**src/rtl/ctrl_pkg.sv**
```systemverilog
// Shared constants, state encoding and legality check
// for the multi-cycle RV32I control unit.
package ctrl_pkg;

  localparam logic [6:0] OP_R     = 7'b0110011;
  localparam logic [6:0] OP_I     = 7'b0010011;
  localparam logic [6:0] OP_LOAD  = 7'b0000011;
  localparam logic [6:0] OP_STORE = 7'b0100011;

  localparam int CNT_W = 4;

  localparam logic [3:0] ALU_AND = 4'b0000;
  localparam logic [3:0] ALU_OR  = 4'b0001;
  localparam logic [3:0] ALU_ADD = 4'b0010;
  localparam logic [3:0] ALU_XOR = 4'b0011;
  localparam logic [3:0] ALU_SUB = 4'b0110;
  localparam logic [3:0] ALU_SLT = 4'b0111;
  localparam logic [3:0] ALU_SLL = 4'b1000;
  localparam logic [3:0] ALU_SRL = 4'b1001;
  localparam logic [3:0] ALU_SRA = 4'b1010;

  typedef enum logic [2:0] {
    S_FETCH,
    S_DECODE,
    S_EXEC,
    S_MEM,
    S_WB,
    S_TRAP
  } state_t;

  function automatic logic is_legal(
    input logic [6:0] op,
    input logic [6:0] f7,
    input logic [2:0] f3
  );
    logic ok;
    ok = 1'b0;
    case (op)
      OP_R:     ok = (f7 == 7'b0000000) ||
                     (f7 == 7'b0100000);
      OP_I:     ok = 1'b1;
      OP_LOAD:  ok = (f3 == 3'b010);
      OP_STORE: ok = (f3 == 3'b010);
      default:  ok = 1'b0;
    endcase
    return ok;
  endfunction

endpackage

```
**src/rtl/alu_decoder.sv**
```systemverilog
// Maps latched opcode/funct fields to the ALU control code.
// Memory ops and unknown opcodes fall back to ADD.
module alu_decoder
  import ctrl_pkg::*;
#(
  parameter int ALU_CC_W = 4
) (
  input  logic [6:0]          opcode,
  input  logic [6:0]          funct7,
  input  logic [2:0]          funct3,
  output logic [ALU_CC_W-1:0] alu_cc
);

  logic       is_r;
  logic       is_i;
  logic       alt;
  logic [3:0] code;
  logic       unused_f7;

  assign is_r      = (opcode == OP_R);
  assign is_i      = (opcode == OP_I);
  assign alt       = funct7[5];
  assign unused_f7 = ^{funct7[6], funct7[4:0]};

  always_comb begin
    code = ALU_ADD;
    unique case (1'b1)
      is_r, is_i: begin
        unique case (funct3)
          3'b000: code = (is_r && alt) ? ALU_SUB
                                       : ALU_ADD;
          3'b001: code = ALU_SLL;
          3'b010: code = ALU_SLT;
          3'b011: code = ALU_SLT;
          3'b100: code = ALU_XOR;
          3'b101: code = alt ? ALU_SRA : ALU_SRL;
          3'b110: code = ALU_OR;
          3'b111: code = ALU_AND;
          default: code = ALU_ADD;
        endcase
      end
      default: code = ALU_ADD;
    endcase
  end

  assign alu_cc = ALU_CC_W'(code);

endmodule

```
**src/rtl/multicycle_ctrl.sv**
```systemverilog
// Multi-cycle control FSM: fetch/decode/exec/mem/wb
// sequencing for R/I-type ALU ops, lw and sw.
module multicycle_ctrl
  import ctrl_pkg::*;
#(
  parameter int ALU_CC_W = 4,
  parameter int MEM_WAIT = 1
) (
  input  logic                clk,
  input  logic                reset,
  input  logic [6:0]          opcode,
  input  logic [6:0]          funct7,
  input  logic [2:0]          funct3,
  output logic                ir_en,
  output logic                pc_en,
  output logic                reg_write,
  output logic                mem2reg,
  output logic                alu_src,
  output logic                mem_read,
  output logic                mem_write,
  output logic [ALU_CC_W-1:0] alu_cc,
  output logic                instr_done,
  output logic                illegal
);

  state_t             state;
  state_t             nxt;
  logic [6:0]         op_q;
  logic [6:0]         f7_q;
  logic [2:0]         f3_q;
  logic [CNT_W-1:0]   cnt;
  logic [ALU_CC_W-1:0] dec_cc;
  logic               is_ld;
  logic               is_st;
  logic               mem_last;

  assign is_ld    = (op_q == OP_LOAD);
  assign is_st    = (op_q == OP_STORE);
  assign mem_last = (cnt == '0);

  alu_decoder #(
    .ALU_CC_W(ALU_CC_W)
  ) u_alu_dec (
    .opcode(op_q),
    .funct7(f7_q),
    .funct3(f3_q),
    .alu_cc(dec_cc)
  );

  always_ff @(posedge clk) begin
    if (reset) state <= S_FETCH;
    else       state <= nxt;
  end

  always_ff @(posedge clk) begin
    if (reset) begin
      op_q <= '0;
      f7_q <= '0;
      f3_q <= '0;
      cnt  <= '0;
    end else begin
      if (state == S_DECODE) begin
        op_q <= opcode;
        f7_q <= funct7;
        f3_q <= funct3;
      end
      if (state == S_EXEC)
        cnt <= CNT_W'(MEM_WAIT);
      else if (state == S_MEM && !mem_last)
        cnt <= cnt - CNT_W'(1);
    end
  end

  always_comb begin
    nxt = state;
    unique case (state)
      S_FETCH:  nxt = S_DECODE;
      S_DECODE: nxt = is_legal(opcode, funct7, funct3)
                      ? S_EXEC : S_TRAP;
      S_EXEC:   nxt = (is_ld || is_st) ? S_MEM : S_WB;
      S_MEM:    if (mem_last) nxt = is_ld ? S_WB : S_FETCH;
      S_WB:     nxt = S_FETCH;
      S_TRAP:   nxt = S_TRAP;
      default:  nxt = S_FETCH;
    endcase
  end

  // Everything is forced low while reset is held, even mid-instruction.
  always_comb begin
    ir_en      = 1'b0;
    pc_en      = 1'b0;
    reg_write  = 1'b0;
    mem2reg    = 1'b0;
    alu_src    = 1'b0;
    mem_read   = 1'b0;
    mem_write  = 1'b0;
    alu_cc     = '0;
    instr_done = 1'b0;
    illegal    = 1'b0;
    if (!reset) begin
      unique case (state)
        S_FETCH: ir_en = 1'b1;
        S_DECODE: ;
        S_EXEC: begin
          alu_src = (op_q != OP_R);
          alu_cc  = dec_cc;
        end
        S_MEM: begin
          alu_src   = 1'b1;
          alu_cc    = dec_cc;
          mem_read  = is_ld;
          mem_write = is_st;
          if (is_st && mem_last) begin
            pc_en      = 1'b1;
            instr_done = 1'b1;
          end
        end
        S_WB: begin
          alu_src    = (op_q != OP_R);
          alu_cc     = dec_cc;
          reg_write  = 1'b1;
          mem2reg    = is_ld;
          pc_en      = 1'b1;
          instr_done = 1'b1;
        end
        S_TRAP: illegal = 1'b1;
        default: ;
      endcase
    end
  end

endmodule

```
**config.mk**
```make
export PLATFORM = ihp-sg13g2
export DESIGN_NAME = multicycle_ctrl
export DESIGN_NICKNAME = d
export VERILOG_FILES = /design/src/rtl/ctrl_pkg.sv /design/src/rtl/alu_decoder.sv /design/src/rtl/multicycle_ctrl.sv
export SDC_FILE = /design/constraint.sdc
export NUM_CORES = 1
export LEC_CHECK = 0
export BUFFER_PORTS_ARGS = -buffer_cell sg13g2_buf_2
export CORE_AREA = 22 22 85 88
export CTS_CLUSTER_DIAMETER = 120
export DETAILED_ROUTE_END_ITERATION = 12
export DIE_AREA = 0 0 107 110
export PLACE_DENSITY = 0.78
export SLEW_MARGIN = 20
export SYNTH_ARGS = -nofsm -noshare
export SYNTH_HDL_FRONTEND = slang
export SYNTH_SLANG_ARGS = --single-unit
```
**constraint.sdc**
```tcl
create_clock -name clk -period 1.86 [get_ports clk]
set_input_delay 0.372 -clock clk [delete_from_list [all_inputs] [get_ports clk]]
set_output_delay 0.372 -clock clk [all_outputs]
set_load 0.05 [all_outputs]
```
==> flow_metrics.env, run 1 <==
export IMPL_seq_area_frac_synth=0.444
export IMPL_grt_pass1_wl_microns=6600
export IMPL_min_path_type="flop to flop"
export IMPL_floorplan_initialDensity=0.492
export IMPL_cts_buffer_depth=2
export IMPL_die_area_sq_um=11800
export IMPL_clk_pin_slew_ns=0.06
export IMPL_grt_use_total=0.0516
export IMPL_synth_ff_latch_count=18
export IMPL_placed_area_sq_um=2390
export IMPL_clkPwrFrac=0.184
export IMPL_wl_microns=4150
export IMPL_busiest_layer="Metal2"
export IMPL_slew_headroom=0.868
export IMPL_yosys_area_top_type="dfrbpq_1"
export IMPL_swShare=0.192
export IMPL_n_tap_cell=0
export IMPL_io_buffers=31
export IMPL_fin_crit_ns=1.65
export IMPL_synth_area_leaders="dfrbpq_1 44%, nand2_1 11%, a21oi_1 10%"
export IMPL_fillCellCount=230
export IMPL_p_int_mw=0.628
export IMPL_yosysTopAreaCellShare=0.444
export IMPL_grtUsagemetal4=0
export IMPL_antenna_found_initial=0
export IMPL_gr_total_overflow=0
export IMPL_synthCells=145
export IMPL_layoutNonFillerInstCount=199
export IMPL_tightest_slew_ns=0.331
export IMPL_ir_drop_uv=2960
export IMPL_fmax_mhz=605
export IMPL_status="complete, no violations"
export IMPL_start_kind="flop"
export IMPL_viasPerCell=5.55
export IMPL_dp_cells=192
export IMPL_place_ws_ns=0.415
export IMPL_routabilityCongestion=0.536
export IMPL_hold_ws_ns=0.309
export IMPL_grt_start_max_net_pins=9
export IMPL_crit_arrival_ns=1.28
export IMPL_design_area_sq_um=2450
export IMPL_nets=218
export IMPL_cts_root_buf="buf_2"
export IMPL_via_count=1105
export IMPL_htree_levels=2
export IMPL_seqPwrFrac=0.708
export IMPL_grt_util_metal2=0.137
export IMPL_ys_types=22
export IMPL_skew_ns=0.00876
export IMPL_antenna_left=0
export IMPL_p_sw_mw=0.149
export IMPL_syn_area_sq_um=1990
export IMPL_wl_per_cell_microns=20.8
export IMPL_p_leak_nw=107
export IMPL_yosysWarnings=1
export IMPL_numCtsBuffers=5
export IMPL_multi_input_area_sq_um=1020
export IMPL_core_area_sq_um=4040
export IMPL_cts_resized=0
export IMPL_rows=17
export IMPL_setup_violations=0
export IMPL_maxCapViolations=0
export IMPL_drtPass1Iterations=4
export IMPL_synth_common_cells="31 x nand2_1, 22 x a21oi_1, 18 x dfrbpq_1"
export IMPL_rsz0062_at_grt="no"
export IMPL_setup_slack_ns=0.208
export IMPL_drv_slew=0
export IMPL_grt_pass1_vias=1051
export IMPL_worstPathRequired_ns=1.49
export IMPL_die_w_microns=107
export IMPL_ys_flop_type="dfrbpq_1"
export IMPL_drv_fanout=0
export IMPL_antenna_cells=0
export IMPL_metal3_usage=0.0761
export IMPL_syn_area_per_cell_sq_um=13.7
export IMPL_power_density_nw_per_um2=318
export IMPL_r2r_slack_ns=0.68
export IMPL_p_comb_frac=0.108
export IMPL_postCtsSetupBuffers=0
export IMPL_rr_worst_depth=6
export IMPL_clkLatencyLatePin_ns=0.19
export IMPL_drive_gt1_frac=0.206
export IMPL_final_seq_area_sq_um=882
export IMPL_clock_sinks=18
export IMPL_synth_most_common_cell="nand2_1"
export IMPL_timing_hold_violations_final=0
export IMPL_ctsHoldBuffers=0
export IMPL_worst_hold_path_num_cells=2
export IMPL_place_hpwl_microns=3460
export IMPL_io_pins=32
export IMPL_die_h_microns=110
export IMPL_syn_to_final_growth_pct=23.1
export IMPL_fin_tns_setup_ns=0
export IMPL_finalCritPeriodShare=0.888
export IMPL_path_class="flop to output port"
export IMPL_cts_tree="done"
export IMPL_drc=0
export IMPL_cp_max_fo=3
export IMPL_first_iter_violations=92
export IMPL_critPathCaptureType="output port"
[cell usage in the layout (no fill, tap or decap)]
cell      instances
a21o_1            2
buf_2            36
nor3_2            1
nor4_2            3
nor3_1            8
tiehi            18
nor4_1            5
dfrbpq_1         18
buf_1             5
a21o_2            1
nor2b_1           2
nand3_1           2
nand2b_1          5
o21ai_1           6
a221oi_1          1
or2_1             3
nand4_1           1
a22oi_1           1
nand2_1          31
and2_1            3
inv_1             9
or3_1             1
a21oi_1          22
nor2_1           15
[final cells by class]
cell class                      count  area share
Tie cell                           18      0.0534
Timing Repair Buffer               36       0.130
Sequential cell                    18       0.361
Clock buffer                        5      0.0185
Clock inverter                      2     0.00445
Inverter                            7      0.0156
Multi-Input combinational cell    113       0.418
[power groups by stage]
stage / registers (mW) / clock network [mW] / logic, mW
final: 0.551 / 0.143 / 0.0839
after global routing: 0.551 / 0.163 / 0.0937
after CTS: 0.551 / 0.148 / 0.0836
after detailed placement: 0.559 / 0 / 0.0832
after global placement: 0.558 / 0 / 0.0806
after floorplan: 0.556 / 0 / 0.0545
[worst paths after layout]
path                                       startpoint                    to
worst max-delay path             op_q[3]$_SDFFE_PP0P_             alu_cc[2]
worst min-delay path             op_q[1]$_SDFFE_PP0P_  op_q[1]$_SDFFE_PP0P_
worst max register to register  state[0]$_SDFFE_PP0P_  op_q[2]$_SDFFE_PP0P_
worst min register to register   op_q[1]$_SDFFE_PP0P_  op_q[1]$_SDFFE_PP0P_
[cell families after synthesis]
family	Yosys count	synth area share
flops	18	0.444
simple gates	80	0.350
compound gates	33	0.160
buf+inv	13	0.0429
other cells	1	0.00365
[critical path, cell delays in order (launching register included)]
cell      delay, ns
dfrbpq_1       0.21
nand2b_1       0.09
nor4_1         0.30
nand2_1        0.19
nor3_1         0.13
buf_2          0.17
[through the flow]
stage	util	power, mW
2_1_floorplan	-	0.610
3_3_place_gp	0.591	0.639
3_5_place_dp	0.591	0.642
4_1_cts	0.605	0.782
5_1_grt	0.605	0.808
6_report	0.605	0.778
[flip-flops by register name (all words and copies together) (netlist names)]
| name | cells |
|---|---|
| op_q | 7 |
| cnt | 4 |
| f3_q | 3 |
| state | 3 |
| f7_q | 1 |
[per-layer routing]
metal	vias to the layer above	wire, microns
Metal5	-	0
Metal4	0	179
Metal3	31	1710
Metal2	478	2260
Metal1	596	-
(Power assumes the default switching activity.)
==> run 2: changes to the inputs <==
--- a/config.mk
+++ b/config.mk
@@ -7,6 +7,7 @@
 export LEC_CHECK = 0
 export BUFFER_PORTS_ARGS = -buffer_cell sg13g2_buf_2
 export CORE_AREA = 22 22 85 88
+export CTS_BUF_LIST = sg13g2_buf_8
 export CTS_CLUSTER_DIAMETER = 120
 export DETAILED_ROUTE_END_ITERATION = 12
 export DIE_AREA = 0 0 107 110
==> run 2 against run 1 <==
Combinational power about the same. Die area is the same. Highest routed layer unchanged. Via count grew 0.18%. Power is 21% higher. Largest power group unchanged. Utilization up 1.8 points. Sequential share of layout area down 1.0 points.
==> flow_metrics.env, run 2 (same netlist as run 1, synthesis figures left out) <==
export IMPL_status="complete, no violations"
export IMPL_layout_common_cells="31 x nand2_1, 31 x buf_2, 22 x a21oi_1"
export IMPL_min_path_type="flop to flop"
export IMPL_fin_tns_setup_ns=0
export IMPL_nets=218
export IMPL_grt_pass1_wl_microns=6560
export IMPL_first_iter_violations=83
export IMPL_crit_chain="nand2b_1, nor4_1, nand2_1, nor3_1, buf_2"
export IMPL_drtPass1Iterations=4
export IMPL_maxCapViolations=0
export IMPL_tightest_slew_ns=0.349
export IMPL_viasPerCell=5.56
export IMPL_cp_slowest_cell="nor4_1"
export IMPL_grt_start_max_net_pins=9
export IMPL_drv_fanout=0
export IMPL_ctsHoldBuffers=0
export IMPL_place_hpwl_microns=3460
export IMPL_antenna_found_initial=0
export IMPL_wl_microns=4140
export IMPL_drc=0
export IMPL_clock_sinks=18
export IMPL_floorplan_initialDensity=0.492
export IMPL_critPathCaptureType="output port"
export IMPL_htree_levels=2
export IMPL_grt_pass1_vias=1055
export IMPL_wl_per_cell_microns=20.8
export IMPL_drv_slew=0
export IMPL_cp_max_fo=3
export IMPL_hold_ws_ns=0.301
export IMPL_io_buffers=31
export IMPL_via_count=1107
export IMPL_slew_headroom=0.861
export IMPL_syn_to_final_growth_pct=26.8
export IMPL_setup_violations=0
export IMPL_wl_metal2_microns=2320
export IMPL_io_pins=32
export IMPL_reg_top3="op_q x7, cnt x4"
export IMPL_cts_root_buf="buf_8"
export IMPL_die_h_microns=110
export IMPL_die_area_sq_um=11800
export IMPL_worstPathRequired_ns=1.49
export IMPL_p_leak_nw=106
export IMPL_clkLatencyLatePin_ns=0.14
export IMPL_drive_gt1_frac=0.206
export IMPL_numCtsBuffers=5
export IMPL_timing_hold_violations_final=0
export IMPL_antenna_cells=0
export IMPL_top_register="op_q"
export IMPL_grt_use_total=0.0517
export IMPL_fin_util=0.623
export IMPL_postCtsSetupBuffers=0
export IMPL_crit_arrival_ns=1.23
export IMPL_cts_tree="done"
export IMPL_rows=17
export IMPL_critPathMaxStageDelay_ns=0.31
export IMPL_route_metal3_wl_microns=1740
export IMPL_skew_ns=0.00242
export IMPL_power_density_nw_per_um2=375
export IMPL_finalCritPeriodShare=0.861
export IMPL_path_class="flop to output port"
export IMPL_ir_drop_uv=2980
export IMPL_routabilityCongestion=0.536
export IMPL_wl_metal4_microns=79
export IMPL_core_area_sq_um=4040
export IMPL_n_tap_cell=0
export IMPL_clk_pin_slew_ns=0.03
export IMPL_antenna_left=0
export IMPL_gr_total_overflow=0
export IMPL_fmax_mhz=625
export IMPL_start_kind="flop"
export IMPL_fin_crit_ns=1.60
export IMPL_rsz0062_at_grt="no"
export IMPL_cts_buffer_depth=2
export IMPL_largest_reg_flops=7
export IMPL_cts_resized=0
export IMPL_die_w_microns=107
-- run 2: cell type report --
type	instances	area (sq um)
fillers	224	1520
inverters	7	38.1
tie cells	18	131
flip-flops and latches	18	882
multi-input cells	113	1020
clock inverters	2	10.9
clock buffers	5	118
repair buffers	36	318
-- run 2: stage by stage --
step	total power [mW]	worst slack (ns)	instance area (sq um)	std cells
after floorplan	0.610	0.0312	2120	162
after global placement	0.639	0.476	2390	192
after detailed placement	0.642	0.415	2390	192
after CTS	0.951	0.255	2520	199
after global routing	0.978	0.141	2520	199
final	0.944	0.259	2520	199
-- run 2: final timing paths --
path | depth (start not counted) | end | slack, ns | start
setup / recovery | 5 | alu_cc[2] | 0.26 | op_q[3]$_SDFFE_PP0P_
hold / removal | 2 | op_q[1]$_SDFFE_PP0P_ | 0.30 | op_q[1]$_SDFFE_PP0P_
setup reg to reg | 6 | op_q[2]$_SDFFE_PP0P_ | 0.69 | state[0]$_SDFFE_PP0P_
hold reg to reg | 2 | op_q[1]$_SDFFE_PP0P_ | 0.30 | op_q[1]$_SDFFE_PP0P_
-- run 2: layer usage --
metal	part of all wire	GRT usage	vias up
Metal5	0	0	-
Metal4	0.019	0.000408	0
Metal3	0.42	0.0761	20
Metal2	0.56	0.137	489
Metal1	-	-	598
-- run 2: worst max-delay path: cells and delay by family (launching register included) --
family	cells	cell delay [ns]
buffers and inverters	1	0.17
flip-flops	1	0.19
AND/OR/NAND/NOR	4	0.73
-- run 2: where the power goes --
| part | internal (mW) | switching (mW) | total (mW) |
|---|---|---|---|
| Sequential | 0.545 | 0.0104 | 0.555 |
| Combinational | 0.0310 | 0.0528 | 0.0839 |
| Clock | 0.201 | 0.104 | 0.305 |
